===== config.mk =====
export PLATFORM = asap7
export DESIGN_NAME = bcp_scan_unit_flat
export DESIGN_NICKNAME = d
export VERILOG_FILES = /design/src/rtl/bcp_scan_if.sv /design/src/rtl/bcp_scan_unit.sv /design/src/flat_wrapper.sv
export SDC_FILE = /design/constraint.sdc
export NUM_CORES = 1
export LEC_CHECK = 0
export BUFFER_PORTS_ARGS = -buffer_cell BUFx2_ASAP7_75t_R
export CAP_MARGIN = 10
export CORE_UTILIZATION = 49
export CORNER = TC
export DETAILED_ROUTE_END_ITERATION = 6
export GPL_ROUTABILITY_DRIVEN = 0
export GPL_TIMING_DRIVEN = 0
export PLACE_DENSITY = 0.77
export SETUP_SLACK_MARGIN = 50.0
export SKIP_CTS_REPAIR_TIMING = 1
export SYNTH_ARGS = -nofsm -noshare
export SYNTH_HDL_FRONTEND = slang
export SYNTH_SLANG_ARGS = --single-unit

===== constraint.sdc =====
# times in ps, capacitances in fF
create_clock -name clock -period 440 [get_ports clock]
set_clock_uncertainty 10 [all_clocks]
set_input_delay 66 -clock clock [delete_from_list [all_inputs] [get_ports clock]]
set_output_delay 66 -clock clock [all_outputs]
set_load 1 [all_outputs]

===== src/rtl/bcp_scan_if.sv =====
// bcp_scan_if: clause-load, scan-request and scan-result bundle for bcp_scan_unit.
interface bcp_scan_if #(
    parameter int VAR_NUM    = 8,
    parameter int CLAUSE_NUM = 8
);
    localparam int VAR_W = (VAR_NUM > 1) ? $clog2(VAR_NUM) : 1;
    localparam int CL_W  = (CLAUSE_NUM > 1) ? $clog2(CLAUSE_NUM) : 1;
    logic                  load_en;
    logic [CL_W-1:0]       load_addr;
    logic [VAR_NUM-1:0]    load_mask;
    logic [VAR_NUM-1:0]    load_pol;
    logic                  start;
    logic [CLAUSE_NUM-1:0] clause_en;
    logic [VAR_NUM-1:0]    assigned;
    logic [VAR_NUM-1:0]    value;
    logic                  busy;
    logic                  done;
    logic [1:0]            result;
    logic [VAR_W-1:0]      imp_var;
    logic                  imp_val;
    logic [CL_W-1:0]       clause_idx;
    modport master (
        output load_en, load_addr, load_mask, load_pol, start, clause_en, assigned, value,
        input  busy, done, result, imp_var, imp_val, clause_idx
    );
    modport slave (
        input  load_en, load_addr, load_mask, load_pol, start, clause_en, assigned, value,
        output busy, done, result, imp_var, imp_val, clause_idx
    );
endinterface


===== src/rtl/bcp_scan_unit.sv =====
// bcp_scan_unit: one-clause-per-cycle BCP scan reporting first conflict or first unit clause.
// Define BCP_SCAN_EARLY_EXIT_EN to stop the scan right after the first conflict.
module bcp_scan_unit #(
    parameter int VAR_NUM    = 8,
    parameter int CLAUSE_NUM = 8
) (
    input logic       clock,
    input logic       reset,
    bcp_scan_if.slave bus
);
    localparam int VAR_W = (VAR_NUM > 1) ? $clog2(VAR_NUM) : 1;
    localparam int CL_W  = (CLAUSE_NUM > 1) ? $clog2(CLAUSE_NUM) : 1;
    typedef enum logic [1:0] {IDLE, SCAN, DONE} state_t;
    state_t                state, state_n;
    logic [VAR_NUM-1:0]    mask [CLAUSE_NUM];
    logic [VAR_NUM-1:0]    pol  [CLAUSE_NUM];
    logic [CLAUSE_NUM-1:0] en_s;
    logic [VAR_NUM-1:0]    as_s, val_s;
    logic [CL_W-1:0]       idx;
    logic [1:0]            best_res;
    logic [VAR_W-1:0]      best_var;
    logic                  best_val;
    logic [CL_W-1:0]       best_idx;
    logic [VAR_NUM-1:0]    tru, free;
    logic [VAR_W-1:0]      fvar;
    logic                  conf, unit, last, early;
    always_comb begin
        tru  = mask[idx] & as_s & ~(val_s ^ pol[idx]);
        free = mask[idx] & ~as_s;
        conf = en_s[idx] & ~(|tru) & (free == '0);
        unit = en_s[idx] & ~(|tru) & (free != '0) & ((free & (free - VAR_NUM'(1))) == '0);
        last = idx == CL_W'(CLAUSE_NUM - 1);
        fvar = '0;
        for (int v = VAR_NUM - 1; v >= 0; v--)
            if (free[v]) fvar = VAR_W'(v);
    end
`ifdef BCP_SCAN_EARLY_EXIT_EN
    assign early = conf;
`else
    assign early = 1'b0;
`endif
    always_comb begin
        state_n = state;
        if (state == IDLE && bus.start) state_n = SCAN;
        else if (state == SCAN && (last || early)) state_n = DONE;
        else if (state == DONE) state_n = IDLE;
    end
    always_ff @(posedge clock or negedge reset)
        if (!reset) state <= IDLE;
        else state <= state_n;
    assign bus.busy = state == SCAN;
    // Clause store: writable whenever no scan is reading it.
    always_ff @(posedge clock or negedge reset)
        if (!reset) begin
            for (int c = 0; c < CLAUSE_NUM; c++) begin
                mask[c] <= '0;
                pol[c]  <= '0;
            end
        end else if (bus.load_en && state != SCAN) begin
            mask[bus.load_addr] <= bus.load_mask;
            pol[bus.load_addr]  <= bus.load_pol;
        end
    always_ff @(posedge clock or negedge reset)
        if (!reset) begin
            en_s           <= '0;
            as_s           <= '0;
            val_s          <= '0;
            idx            <= '0;
            best_res       <= '0;
            best_var       <= '0;
            best_val       <= 1'b0;
            best_idx       <= '0;
            bus.done       <= 1'b0;
            bus.result     <= '0;
            bus.imp_var    <= '0;
            bus.imp_val    <= 1'b0;
            bus.clause_idx <= '0;
        end else begin
            bus.done <= state == DONE;
            if (state == IDLE && bus.start) begin
                en_s     <= bus.clause_en;
                as_s     <= bus.assigned;
                val_s    <= bus.value;
                idx      <= '0;
                best_res <= '0;
                best_var <= '0;
                best_val <= 1'b0;
                best_idx <= '0;
            end else if (state == SCAN) begin
                idx <= idx + CL_W'(1);
                // The first conflict always wins; a unit is kept only while nothing better exists.
                if (conf && best_res != 2'b10) begin
                    best_res <= 2'b10;
                    best_var <= '0;
                    best_val <= 1'b0;
                    best_idx <= idx;
                end else if (unit && best_res == 2'b00) begin
                    best_res <= 2'b01;
                    best_var <= fvar;
                    best_val <= pol[idx][fvar];
                    best_idx <= idx;
                end
            end else if (state == DONE) begin
                bus.result     <= best_res;
                bus.imp_var    <= best_var;
                bus.imp_val    <= best_val;
                bus.clause_idx <= best_idx;
            end
        end
endmodule


===== src/flat_wrapper.sv =====
// flat-port wrapper written by rule: the top's interface ports become plain ports
module bcp_scan_unit_flat 
#(
    parameter int VAR_NUM    = 8,
    parameter int CLAUSE_NUM = 8
)
  (clock, reset, bus_load_en, bus_load_addr, bus_load_mask, bus_load_pol, bus_start, bus_clause_en, bus_assigned, bus_value, bus_busy, bus_done, bus_result, bus_imp_var, bus_imp_val, bus_clause_idx);
  bcp_scan_if #(.VAR_NUM(VAR_NUM), .CLAUSE_NUM(CLAUSE_NUM)) bus_i ();
  input logic clock;
  input logic reset;
  input wire logic [$bits(bus_i.load_en)-1:0] bus_load_en;
  input wire logic [$bits(bus_i.load_addr)-1:0] bus_load_addr;
  input wire logic [$bits(bus_i.load_mask)-1:0] bus_load_mask;
  input wire logic [$bits(bus_i.load_pol)-1:0] bus_load_pol;
  input wire logic [$bits(bus_i.start)-1:0] bus_start;
  input wire logic [$bits(bus_i.clause_en)-1:0] bus_clause_en;
  input wire logic [$bits(bus_i.assigned)-1:0] bus_assigned;
  input wire logic [$bits(bus_i.value)-1:0] bus_value;
  output wire logic [$bits(bus_i.busy)-1:0] bus_busy;
  output wire logic [$bits(bus_i.done)-1:0] bus_done;
  output wire logic [$bits(bus_i.result)-1:0] bus_result;
  output wire logic [$bits(bus_i.imp_var)-1:0] bus_imp_var;
  output wire logic [$bits(bus_i.imp_val)-1:0] bus_imp_val;
  output wire logic [$bits(bus_i.clause_idx)-1:0] bus_clause_idx;
  assign bus_i.load_en = bus_load_en;
  assign bus_i.load_addr = bus_load_addr;
  assign bus_i.load_mask = bus_load_mask;
  assign bus_i.load_pol = bus_load_pol;
  assign bus_i.start = bus_start;
  assign bus_i.clause_en = bus_clause_en;
  assign bus_i.assigned = bus_assigned;
  assign bus_i.value = bus_value;
  assign bus_busy = bus_i.busy;
  assign bus_done = bus_i.done;
  assign bus_result = bus_i.result;
  assign bus_imp_var = bus_i.imp_var;
  assign bus_imp_val = bus_i.imp_val;
  assign bus_clause_idx = bus_i.clause_idx;
  bcp_scan_unit #(.VAR_NUM(VAR_NUM), .CLAUSE_NUM(CLAUSE_NUM)) u_core (.clock(clock), .reset(reset), .bus(bus_i));
endmodule

==> results of run 1 <==
## worst max path at each step
stage / end / slack, ps / cells past startpoint
global route: u_core.best_idx[2]$_DFFE_PN0P_ / -86 / 13
finish: u_core.best_idx[2]$_DFFE_PN0P_ / -76 / 15
detailed placement: u_core.best_idx[2]$_DFFE_PN0P_ / -86 / 13
floorplan: u_core.best_idx[1]$_DFFE_PN0P_ / -39 / 13
global placement: u_core.best_idx[2]$_DFFE_PN0P_ / -83 / 13
CTS: u_core.best_res[0]$_DFFE_PN0P_ / -88 / 13
## layout make-up
cell class,instances,area (sq um),area share [%]
Sequential cell,176,66.72,41.27
Multi-Input combinational cell,623,59.49,36.79
Timing Repair Buffer,108,8.967,5.546
Tie cell,176,7.698,4.761
Buffer,56,5.992,3.706
Tap cell,122,3.558,2.200
Clock buffer,17,3.368,2.083
Inverter,69,3.135,1.939
Clock inverter,14,2.756,1.704
## registers in the layout, indices dropped and copies added (netlist names), 8 cells and up
register	count
u_core.as_s	8
u_core.en_s	8
u_core.mask	64
u_core.pol	64
u_core.val_s	8
## power breakdown
group | total (uW) | internal, uW | leakage (uW) | switching (uW)
Clock | 397 | 184 | 0.00730 | 214
Combinational | 1520 | 803 | 0.0655 | 713
Sequential | 1030 | 831 | 0.0312 | 199
## worst reg2reg max path, stage delays in order (launching register included)
cell and delay [ps]:
DFFASRHQNx1_ASAP7_75t_R 62, BUFx12_ASAP7_75t_R 31, BUFx12f_ASAP7_75t_R 24, BUFx12f_ASAP7_75t_R 28
BUFx3_ASAP7_75t_R 20, NAND2x1_ASAP7_75t_R 7, OA211x2_ASAP7_75t_R 36, OR3x1_ASAP7_75t_R 29
OA21x2_ASAP7_75t_R 23, XOR2x2_ASAP7_75t_R 30, AO32x1_ASAP7_75t_R 29, OR5x1_ASAP7_75t_R 59
AO21x1_ASAP7_75t_R 31, BUFx6f_ASAP7_75t_R 22, OR4x1_ASAP7_75t_R 43, OAI21x1_ASAP7_75t_R 10
## synthesized netlist by cell type, types with 2 or more instances
| cell | instances |
|---|---|
| AND2x2_ASAP7_75t_R | 19 |
| AND3x1_ASAP7_75t_R | 13 |
| AND4x1_ASAP7_75t_R | 2 |
| AO21x1_ASAP7_75t_R | 164 |
| AO32x1_ASAP7_75t_R | 2 |
| AO33x2_ASAP7_75t_R | 15 |
| AOI211x1_ASAP7_75t_R | 5 |
| AOI21x1_ASAP7_75t_R | 2 |
| BUFx12f_ASAP7_75t_R | 4 |
| BUFx2_ASAP7_75t_R | 40 |
| BUFx3_ASAP7_75t_R | 6 |
| BUFx4f_ASAP7_75t_R | 3 |
| BUFx6f_ASAP7_75t_R | 3 |
| DFFASRHQNx1_ASAP7_75t_R | 176 |
| INVx1_ASAP7_75t_R | 66 |
| MAJx2_ASAP7_75t_R | 2 |
| NAND2x1_ASAP7_75t_R | 105 |
| NOR2x1_ASAP7_75t_R | 148 |
| OA211x2_ASAP7_75t_R | 37 |
| OA21x2_ASAP7_75t_R | 25 |
| OA22x2_ASAP7_75t_R | 2 |
| OAI21x1_ASAP7_75t_R | 19 |
| OR2x2_ASAP7_75t_R | 13 |
| OR3x1_ASAP7_75t_R | 28 |
| OR4x1_ASAP7_75t_R | 6 |
| OR5x1_ASAP7_75t_R | 2 |
| XNOR2x2_ASAP7_75t_R | 6 |
| XOR2x2_ASAP7_75t_R | 2 |
## cell usage in the layout (no fill, tap or decap), types with 3 or more instances in the layout
cell type,instances
AND3x1_ASAP7_75t_R,13
AO21x1_ASAP7_75t_R,164
OR4x1_ASAP7_75t_R,6
AOI211x1_ASAP7_75t_R,5
BUFx10_ASAP7_75t_R,16
DFFASRHQNx1_ASAP7_75t_R,176
OA211x2_ASAP7_75t_R,37
AO33x2_ASAP7_75t_R,15
INVx8_ASAP7_75t_R,3
OAI21x1_ASAP7_75t_R,19
XNOR2x2_ASAP7_75t_R,6
BUFx3_ASAP7_75t_R,16
BUFx6f_ASAP7_75t_R,11
NAND2x1_ASAP7_75t_R,103
AND2x2_ASAP7_75t_R,19
BUFx2_ASAP7_75t_R,126
BUFx12f_ASAP7_75t_R,5
NOR2x1_ASAP7_75t_R,147
INVx5_ASAP7_75t_R,3
OR2x2_ASAP7_75t_R,13
TIEHIx1_ASAP7_75t_R,176
CKINVDCx6p67_ASAP7_75t_R,4
OR3x1_ASAP7_75t_R,28
INVx1_ASAP7_75t_R,66
OA21x2_ASAP7_75t_R,25
## metal layers
layer  vias up  GRT usage (%)
M7           -              0
M6           0              0
M5           0          1.810
M4          52          3.126
M3         752          22.37
M2        5376          26.35
M1        3527              -
## through the flow
step / area (sq um) / TNS [ps]
2_1_floorplan: 142.6 / -230.6
3_3_place_gp: 150.3 / -632.8
3_5_place_dp: 151.3 / -657.0
4_1_cts: 157.4 / -696.6
5_1_grt: 161.7 / -685.5
6_report: 161.7 / -584.5
## cell families (layout without fill, tap and decap cells)
kind of cell    Yosys count  after routing
compound gates          274            274
xor+xnor                  8              8
fa+ha+maj                 2              2
buf+inv                 125            264
flops                   176            176
other cells               1            176
simple gates            339            339
==> impl.org, run 1 <==
** Outcome
- The run finished, with violations left.
- The final reports fail on setup timing.

** Global route
- Across every metal layer, demand over resource in global routing totals between 10% and 20%.
- Global-route wire length before repair :: approximately 4700 um
- Maximum number of pins on one net before global-route repair :: between 70 and 80
- The via count of the first global-routing pass was about 8500.
- Global routing finished with a remaining overflow of 0.

** STA
- For the pin with the worst max-slew slack, the measured transition is around 130 ps.
- Endpoints failing setup :: 9
- Hold Vio Cnt, Final :: 0
- Max Transition Viols Final :: 0
- In this run the tightest slew margin relative to its limit is roughly three fifths.
- Unrepaired setup endpoints after global routing :: true
- Fmax :: about 1.9 GHz
- Worst setup slack after layout :: -76.11 ps
- Fin crit period :: around 520 ps
- Dividing the final minimum period by the clock period gives 117.3%.
- Final hold analysis gives a worst-case slack of 3.560 ps.

** Clocking
- Buffers inserted during clock tree synthesis total 17.
- Clock Path Buffers :: 2
- After clock tree synthesis, the clock-pin slew on the worst setup and hold paths is 20 ps.
- Clock tree from TritonCTS :: built
- In this run the number of H-tree levels came out at 4.
- Clock latency on the worst-skew pair :: between 80 and 90 ps
- Buffer type at the clock tree root :: BUFx4_ASAP7_75t_R
- Counting every sink on the clock net gives roughly 180.

** Setup path
- Number of cells on the worst reg-to-reg path :: 15
- Endpoint of the lowest-slack register-to-register path :: u_core.best_idx[2]$_DFFE_PN0P_
- For this design, the slowest cell found on the critical path is DFFASRHQNx1_ASAP7_75t_R.
- Kind of end point of the critical path :: flop
- The worst setup path is of the reg2reg kind.
- STA classifies the critical path startpoint as a flop.
- Most used cell along the critical path :: BUFx12f_ASAP7_75t_R
- Data arrives at the worst endpoint at about 570 ps.
- The setup check on the worst reg-to-reg path leaves a slack of -76 ps.
- CP Buf/Inv Count :: 5
- Grouping stages by cell kind, the critical path spends the most delay in simple AND/OR/NAND/NOR gates.
- Critical path startpoint :: u_core.idx[0]$_DFFE_PN0P_
- Maximum fanout along the worst path :: 11
- Walking the worst path, the cells encountered are BUFx12 > BUFx12f > BUFx12f > BUFx3 > NAND2x1 > OA211x2 > OR3x1 > OA21x2 > XOR2x2 > AO32x1 > OR5x1 > AO21x1 > BUFx6f > OR4x1 > OAI21x1.
- Critical R2R Launch :: u_core.idx[0]$_DFFE_PN0P_
- The largest single stage delay on the critical path is ~60 ps.
- Data on the critical path is required at its endpoint by slightly below 500 ps.

** Cells and area
- For this run, the number of standard cells in the final layout without fillers is ~1400.
- Number of diodes :: 0
- Final net count :: 1274
- Cells fill 59.41% of the core in the end.
- Layout cell share with drive strength beyond 1 :: a little over a quarter
- Count of filler cells inserted in the layout :: about 1400
- Area added between synthesis and finish :: 20.22%

** Placed design
- Counting tap cells, the placed design contains a total of between 1000 and 1500 instances.
- Input and output buffers added on the ports amount to between 50 and 60.
- Detailed placement ended at an HPWL of about 2200 um.
- Worst slack at placement :: -86.33 ps

** Detailed routing
- The count of nets left with antenna violations once routing finished came out at 0.
- Top layer reached by signal wires :: M5
- Total number of vias :: 9707
- M4 Wirelength :: between 400 and 500 um
- M3 routed wirelength :: roughly 1600 um
- Routed via count divided by cell count :: between 7 and 8
- The pre-antenna-repair detailed-routing pass consisted of 4 iterations.
- Routed wire length :: 3113 um
- The detailed router finished its first iteration with roughly 280 violations.
- In the routed design, unresolved DRC markers number 0.
- Wire length on M2 :: ~1100 um
- Routed wirelength normalized by instance count :: ~2.3 um

** Yosys
- Adder and majority gate portion of the synthesized area :: 0.1951%
- For this run, the number of Yosys warnings is 1.
- Combinational family with the most area after synthesis :: simple AND/OR/NAND/NOR gates
- Number of cells produced by synthesis :: about 900
- Post-synthesis instance area :: 134.5 sq um
- The share of synthesized area in the top cell type comes to between 40% and 50%.
- Top post-synthesis cells by area :: DFFASRHQNx1_ASAP7_75t_R, AO21x1_ASAP7_75t_R, NOR2x1_ASAP7_75t_R, NAND2x1_ASAP7_75t_R, OA211x2_ASAP7_75t_R
- Synthesized-area fraction occupied by ao, oa, aoi and oai cells :: between 20% and 30%
- Most area-hungry cell type in the Yosys netlist :: DFFASRHQNx1_ASAP7_75t_R
- The synthesized netlist devotes approximately 22% of its cell area to simple gates.
- The synthesized design contains 176 register bits.
- Number of distinct library cell variants in the gate-level netlist after synthesis :: 38
- Among all flip-flop cells after synthesis, the most frequent one is DFFASRHQNx1_ASAP7_75t_R.
- The share of the Yosys chip area taken by registers is 49.61%.
- After Yosys synthesis, XOR and XNOR cells account for less than 1% of the synthesized area.
- Average cell area after synthesis :: 0.1454 sq um
- In the synthesized netlist the async set-or-reset flop fraction comes to 100.0%.

** Floorplanning
- In this run the core area contains about 60 standard-cell rows.
- The die covers 344.7 sq um.
- Effective utilization at floorplan :: about half
- Pin placement for this block handled 58 I/O pins.
- Chip Width :: between 15 and 20 um
- After floorplanning, the core was sized to cover 272.2 sq um.
- Die Y :: ~19 um

** Worst hold path
- The startpoint identified for the worst hold timing path is bus_load_mask[7].
- The worst hold path terminates at u_core.mask[47]$_DFFE_PN0P_.
- Counting instances, the worst hold path has a depth of 2.
- The tightest min-delay check is of the in2reg type.

** Pwr
- Max VDD drop :: between 0.009 and 0.01 V
- For this design the static power due to leakage is ~0.10 uW.
- The design draws just under 3000 uW.
- Power spread over the standard cell area amounts to around 18000 mW/mm^2.

** Flow run
- Max-cap violations :: 0
Note: power is estimated with default switching activity, not from simulation.
==> run 2, diff against run 1 <==
HOLD_SLACK_MARGIN = 10.0   (was unset)
==> impl.org, run 2 (synthesis gave the netlist of run 1 again) <==
** Outcome
- The run finished, with violations left.
- Violations in the final reports :: setup timing

** Placed design
- Placed Cells incl. Taps :: 1281 (unchanged)
- Detailed placement HPWL :: 2229 um (unchanged)
- The total of buffers placed on input and output ports is 57 (unchanged).
- Worst slack at placement :: -86.33 ps (unchanged)
- Cell area after placement :: 151.3 sq um (unchanged)

** Floorplanning
- The overall die area came to 344.7 sq um (unchanged).
- The starting utilization of the core area is 49.42% (unchanged).
- Chip Width :: 18.57 um (unchanged)
- The floorplan die height was 18.57 um (unchanged).
- The number of I/O pins is 58 (unchanged).
- The row count is 61 (unchanged).
- The total core area came to 272.2 sq um (unchanged).

** Clocking
- Clock tree from TritonCTS :: built
- CTS sink cnt :: 176 (unchanged)
- Clock latency on the worst-skew pair :: 89 ps (about the same)
- Clock tree synthesis selected as its root buffer the cell BUFx4_ASAP7_75t_R.
- Number of CTS-inserted buffers :: 17 (unchanged)
- Clock transition time at the flip-flop clock pins of the worst setup and hold paths :: 20 ps (about the same)
- Depth of the CTS H-tree :: 4 (unchanged)
- The number of buffers on the longest clock path was 2 (unchanged).

** Global route
- Via count of the first global-routing pass :: 8456 (unchanged)
- The pin count of the biggest net entering global routing came to 73 (unchanged).
- The overall global routing resource usage came to 10.92% (unchanged).
- Residual overflow from global routing :: 0 (unchanged)
- Global-route wire length before repair :: 4689 um (unchanged)

** STA
- The final worst-path cycle share is 117.6% (+0.26 points).
- The slew of the pin with the lowest slew margin was 257.9 ps (+128.7 ps).
- Fin crit period :: 517.2 ps (+1.132 ps)
- Worst setup slack after layout :: -77.24 ps (-1.132 ps)
- Fmax :: 1.933 GHz (-0.22%)
- Worst hold slack :: 14.84 ps (+11.28 ps)
- The max-slew headroom at the worst pin is 19.39% (-40 points).
- Hold Vio Cnt, Final :: 0 (unchanged)
- Max Transition Viols Final :: 0 (unchanged)
- Unrepaired setup endpoints after global routing :: true
- The final number of setup-violating endpoints was 9 (unchanged).

** Setup path
- Startpoint Class :: flop
- The number of buffer and inverter stages on the critical path came to 5 (unchanged).
- The path depth of the worst reg2reg path is 15 (unchanged).
- The arrival time at the worst endpoint was 573 ps (about the same).
- The total number of cells along the worst setup path was 15 (unchanged).
- Traced cell by cell, the critical path runs through BUFx12 > BUFx12f > BUFx12f > BUFx3 > NAND2x1 > OA211x2 > OR3x1 > OA21x2 > XOR2x2 > AO32x1 > OR5x1 > AO21x1 > BUFx6f > OR4x1 > OAI21x1.
- Among the stages of the critical path, the cell type that occurs most often is BUFx12f_ASAP7_75t_R.
- Broken down by cell family, the worst path's largest delay share belongs to simple AND/OR/NAND/NOR gates.
- Capture point of the worst path :: u_core.best_idx[2]$_DFFE_PN0P_
- The highest fanout seen on the critical path is 11 (unchanged).
- Endpoint of the lowest-slack register-to-register path :: u_core.best_idx[2]$_DFFE_PN0P_
- The critical path data required time came to 496 ps (about the same).
- Critical path class :: reg2reg
- Critical R2R Launch :: u_core.idx[0]$_DFFE_PN0P_
- The slowest stage of the critical path is the DFFASRHQNx1_ASAP7_75t_R cell.
- The biggest cell delay along the critical path came to 62 ps (about the same).
- Critical path startpoint :: u_core.idx[0]$_DFFE_PN0P_
- Worst R2R Setup Slack :: -77 ps (about the same)
- Kind of end point of the critical path :: flop

** Detailed routing
- Routed via count divided by cell count :: 7.096 (-0.50%)
- Routed wirelength normalized by instance count :: 2.268 um (-0.85%)
- Number of nets with antenna violations after detailed routing :: 0 (unchanged)
- Residual DRC :: 0 (unchanged)
- The M3 wirelength from detailed routing is 1576 um (+1.2%).
- The count of routing violations after the opening detailed-route iteration was 289 (+2.8%).
- Wire length on M2 :: 1089 um (+1.0%)
- Routed wire length :: 3132 um (+0.61%)
- M4 Wirelength :: 415 um (-2.4%)
- Total number of vias :: 9800 (+0.96%)
- The number of search-and-repair iterations in the first detailed-routing pass was 4 (unchanged).

** Cells and area
- The final-layout fill cell count came to 1391 (+0.29%).
- Final net count :: 1294 (+1.6%)
- Layout cell share with drive strength beyond 1 :: 27.48% (+1.2 points)
- Largest registers :: u_core.mask (64), u_core.pol (64)
- In the layout the commonest cells are DFFASRHQNx1_ASAP7_75t_R, TIEHIx1_ASAP7_75t_R, AO21x1_ASAP7_75t_R.
- Area added between synthesis and finish :: 21.30%
- The number of antenna diodes is 0 (unchanged).
- The final non-filler cell area is 163.1 sq um (+0.90%).
- The share of the core filled with cells in the final layout was 59.94% (+0.54 points).
- The post-route non-filler standard cell count was 1381 (+1.5%).

** Worst hold path
- The worst hold path begins at bus_load_mask[1].
- Class of the tightest hold or removal check :: in2reg

** Pwr
- The total power divided by cell area was 18080 mW/mm^2 (-0.71%).
- Max VDD drop :: 0.009788 V (about the same)
- The leakage power summed over all cells came to 0.1054 uW (+1.3%).

** Flow run
- Max-cap violations :: 0 (unchanged)
## run 2: changes by cell type in the layout (fill, tap and decap cells not counted)
cell | before | now
BUFx2_ASAP7_75t_R | 126 | 146
## run 2: worst min-delay path by stage
| stage | cells past startpoint | to |
|---|---|---|
| CTS | 1 | u_core.mask[24]$_DFFE_PN0P_ |
| detailed placement | 1 | u_core.best_res[1]$_DFFE_PN0P_ |
| global placement | 1 | u_core.best_res[1]$_DFFE_PN0P_ |
| finish | 3 | u_core.mask[25]$_DFFE_PN0P_ |
| global route | 3 | u_core.mask[26]$_DFFE_PN0P_ |
| floorplan | 0 | u_core.as_s[0]$_DFFE_PN0P_ |
## run 2: area by class of cell
type                            instances  area, sq um  share of cell area, %
Multi-Input combinational cell        623        59.49                  36.46
Buffer                                 56        5.992                  3.673
Clock inverter                         14        2.756                  1.689
Sequential cell                       176        66.72                  40.90
Tie cell                              176        7.698                  4.719
Clock buffer                           17        3.368                  2.065
Inverter                               69        3.135                  1.922
Timing Repair Buffer                  128        10.42                  6.390
Tap cell                              122        3.558                  2.181
## run 2: power breakdown
group          switching [uW]  internal (uW)
logic                     716            805
registers                 199            831
clock network             214            184
total                    1130           1820
## run 2: layer usage
| metal | vias to the layer above | part of all wire [%] | GRT usage [%] |
|---|---|---|---|
| M1 | 3567 | - | - |
| M2 | 5456 | 35 | 26.35 |
| M3 | 718 | 50 | 22.37 |
| M4 | 59 | 13 | 3.126 |
| M5 | 0 | 1.6 | 1.810 |
| M6 | 0 | 0 | 0 |
| M7 | - | 0 | 0 |
## run 2: stage by stage
stage          setup TNS [ps]  power [uW]
5_1_grt                -690.2        3037
3_3_place_gp           -632.8        2465
3_5_place_dp           -657.0        2482
2_1_floorplan          -230.6        2270
6_report               -596.9        2949
4_1_cts                -696.6        2876
## run 2: worst register-to-register path: stages, from the launching register on
cell,delay [ps]
DFFASRHQNx1_ASAP7_75t_R,62
BUFx12_ASAP7_75t_R,31
BUFx12f_ASAP7_75t_R,25
BUFx12f_ASAP7_75t_R,29
BUFx3_ASAP7_75t_R,20
NAND2x1_ASAP7_75t_R,7
OA211x2_ASAP7_75t_R,36
OR3x1_ASAP7_75t_R,29
OA21x2_ASAP7_75t_R,23
XOR2x2_ASAP7_75t_R,30
AO32x1_ASAP7_75t_R,29
OR5x1_ASAP7_75t_R,59
AO21x1_ASAP7_75t_R,30
BUFx6f_ASAP7_75t_R,22
OR4x1_ASAP7_75t_R,42
OAI21x1_ASAP7_75t_R,10
==> run 3, diff against run 2 <==
PLACE_DENSITY = 0.74   (was 0.77)
clock period = 490 ps   (was 440 ps; I/O delays follow)
==> impl.org, run 3 (synthesis gave the netlist of run 1 again) <==
** Outcome
- Run status :: finished, violations left
- The final reports fail on setup timing.

** Detailed routing
- Total iterations of the first detailed-routing run :: 4 (unchanged)
- The post-detailed-route via-to-cell ratio is 7.160 (+0.90%).
- Number of design-rule violations left by the first detailed-router iteration :: 323 (+12%)
- The DRC violation count after routing came to 0 (unchanged).
- The number of nets still failing antenna checks after routing is 0 (unchanged).
- Routed wire length :: 3138 um (+0.19%)
- The mean routed wirelength per cell is 2.282 um (+0.63%).
- Total number of vias :: 9845 (+0.46%)

** Cells and area
- Number of diodes :: 0 (unchanged)
- The number of nets in the layout came to 1287 (-0.54%).
- Utilization of the core after routing :: 59.95% (about the same)
- The layout overhead on the synthesized area is 21.32% (about the same).
- Leaving out fill and tap cells, the most frequent cells in the layout are DFFASRHQNx1_ASAP7_75t_R, TIEHIx1_ASAP7_75t_R, AO21x1_ASAP7_75t_R.
- Largest registers :: u_core.mask (64), u_core.pol (64)
- Layout cell share with drive strength beyond 1 :: 27.21% (-0.27 points)

** Placed design
- The worst-case setup slack after placement was -37.21 ps (+49.12 ps).
- The total of buffers placed on input and output ports came to 57 (unchanged).
- Detailed placement HPWL :: 2231 um (about the same)

** Clocking
- Clock Path Buffers :: 2 (unchanged)
- Clock latency on the worst-skew pair :: 89 ps (about the same)
- The maximum level of the CTS H-tree came to 4 (unchanged).
- TritonCTS built the clock tree.
- The clock-pin slew on the worst setup and hold paths is 18 ps (-2 ps).
- In this run the clock root is driven by a BUFx4_ASAP7_75t_R.
- The number of buffers created by CTS is 17 (unchanged).
- The total clock sinks is 176 (unchanged).

** Global route
- The via count of the first global-routing pass was 8407 (-0.58%).
- The wire length of the first global-routing pass was 4684 um (-0.11%).
- The pin count of the biggest net entering global routing came to 64 (-12%).
- Residual overflow from global routing :: 0 (unchanged)
- Global-route usage over all layers :: 10.97% (+0.042 points)

** STA
- Fin crit share :: 105.0% (-13 points)
- Fmax :: 1.943 GHz (+0.50%)
- Worst max-slew margin expressed relative to the limit :: 55.99% (+37 points)
- Worst setup slack after layout :: -24.66 ps (+52.58 ps)
- Slew of the pin with the lowest slew margin :: 140.8 ps (-117.1 ps)
- The number of endpoints with negative hold slack in the final report came to 0 (unchanged).
- Max Transition Viols Final :: 0 (unchanged)
- Endpoints failing setup :: 9 (unchanged)
- The post-route setup TNS came to -121.4 ps (+475.5 ps).
- Worst hold slack :: 13.41 ps (-1.433 ps)
- The minimum clock period after layout came to 514.7 ps (-2.579 ps).
- Setup repair after global routing could not meet its margin everywhere.

** Worst hold path
- Class of the tightest hold or removal check :: in2reg
- The number of cells on the worst hold path came to 3 (unchanged).
- For hold timing, the worst endpoint is u_core.val_s[7]$_DFFE_PN0P_.
- Worst Min Path Start :: bus_value[7]

** Setup path
- The arrival time at the worst endpoint is 571 ps (-2 ps).
- Worst R2R Setup Slack :: -25 ps (+53 ps)
- The worst register-to-register path begins at u_core.idx[0]$_DFFE_PN0P_.
- Critical path class :: reg2reg
- STA classifies the critical path endpoint as a flop.
- The worst setup path is launched from a flop.
- The critical path data required time came to 546 ps (+51 ps).
- The highest fanout seen on the critical path is 8 (-3).
- Number of cells on the worst reg-to-reg path :: 15 (unchanged)
- The worst register-to-register path ends at u_core.best_idx[2]$_DFFE_PN0P_.

** Pwr
- The maximum vdd ir drop came to 0.009210 V (-5.9%).
- The leakage power summed over all cells is 0.1056 uW (+0.16%).
- Pwr per Cell Area :: 16370 mW/mm^2 (-9.4%)

** Floorplanning
- Ports placed on the boundary :: 58 (unchanged)
- Number of standard-cell rows in the floorplan :: 61 (unchanged)
- The overall die area is 344.7 sq um (unchanged).
- The total core area is 272.2 sq um (unchanged).
- Die Y :: 18.57 um (unchanged)
- The starting utilization of the core area was 49.42% (unchanged).
- The horizontal die dimension was 18.57 um (unchanged).

** Flow run
- Max-cap violations :: 0 (unchanged)
[run 3: worst max-delay path by stage]
stage,slack (ps),endpoint,from,depth (start not counted)
after floorplan,11,u_core.best_idx[1]$_DFFE_PN0P_,u_core.idx[0]$_DFFE_PN0P_,13
after global placement,-35,u_core.best_idx[2]$_DFFE_PN0P_,u_core.idx[0]$_DFFE_PN0P_,13
after detailed placement,-37,u_core.best_idx[2]$_DFFE_PN0P_,u_core.idx[0]$_DFFE_PN0P_,13
after CTS,-41,u_core.best_res[0]$_DFFE_PN0P_,u_core.idx[0]$_DFFE_PN0P_,13
after global routing,-31,u_core.best_idx[1]$_DFFE_PN0P_,u_core.idx[0]$_DFFE_PN0P_,15
final,-25,u_core.best_idx[2]$_DFFE_PN0P_,u_core.idx[0]$_DFFE_PN0P_,15
[run 3: where the power goes]
| part | leakage, uW | internal (uW) | switching (uW) |
|---|---|---|---|
| Combinational | 0.0671 | 743 | 649 |
| Clock | 0.00723 | 171 | 185 |
| Sequential | 0.0312 | 747 | 178 |
[run 3: cell type report]
class / count / area, sq um
fill: 1400 / 109.0
sequential: 176 / 66.72
multi-input combinational: 623 / 59.72
timing repair buffer: 121 / 10.09
tie: 176 / 7.698
buffer: 56 / 6.109
clock buffer: 19 / 3.645
tap: 122 / 3.558
inverter: 69 / 3.135
clock inverter: 13 / 2.493
[run 3: per-layer routing]
metal	vias up	routed length [um]	track usage (%)	part of all wire (%)
M7	-	0	0	0
M6	0	0	0	0
M5	0	56	1.963	1.8
M4	64	414	2.660	13
M3	722	1567	22.38	50
M2	5505	1099	26.86	35
M1	3554	-	-	-
[run 3: worst max-delay path: stages, from the launching register on]
cell and delay [ps]:
DFFASRHQNx1_ASAP7_75t_R 61, BUFx12_ASAP7_75t_R 31, BUFx4f_ASAP7_75t_R 20, NAND2x1_ASAP7_75t_R 8, OA211x2_ASAP7_75t_R 36, OR3x1_ASAP7_75t_R 35
AND3x4_ASAP7_75t_R 33, BUFx6f_ASAP7_75t_R 19, OR4x1_ASAP7_75t_R 47, BUFx3_ASAP7_75t_R 26, OR2x2_ASAP7_75t_R 24, MAJx2_ASAP7_75t_R 29
OA211x2_ASAP7_75t_R 34, BUFx6f_ASAP7_75t_R 23, OR4x1_ASAP7_75t_R 43, OAI21x1_ASAP7_75t_R 10
[run 3: through the flow]
| step | power [uW] | instance area, sq um | cells |
|---|---|---|---|
| final | 2672 | 163.2 | 1375 |
| after floorplan | 2038 | 142.6 | 1100 |
| after global routing | 2751 | 163.2 | 1375 |
| after CTS | 2580 | 157.4 | 1313 |
| after detailed placement | 2229 | 151.3 | 1281 |
| after global placement | 2217 | 150.3 | 1279 |
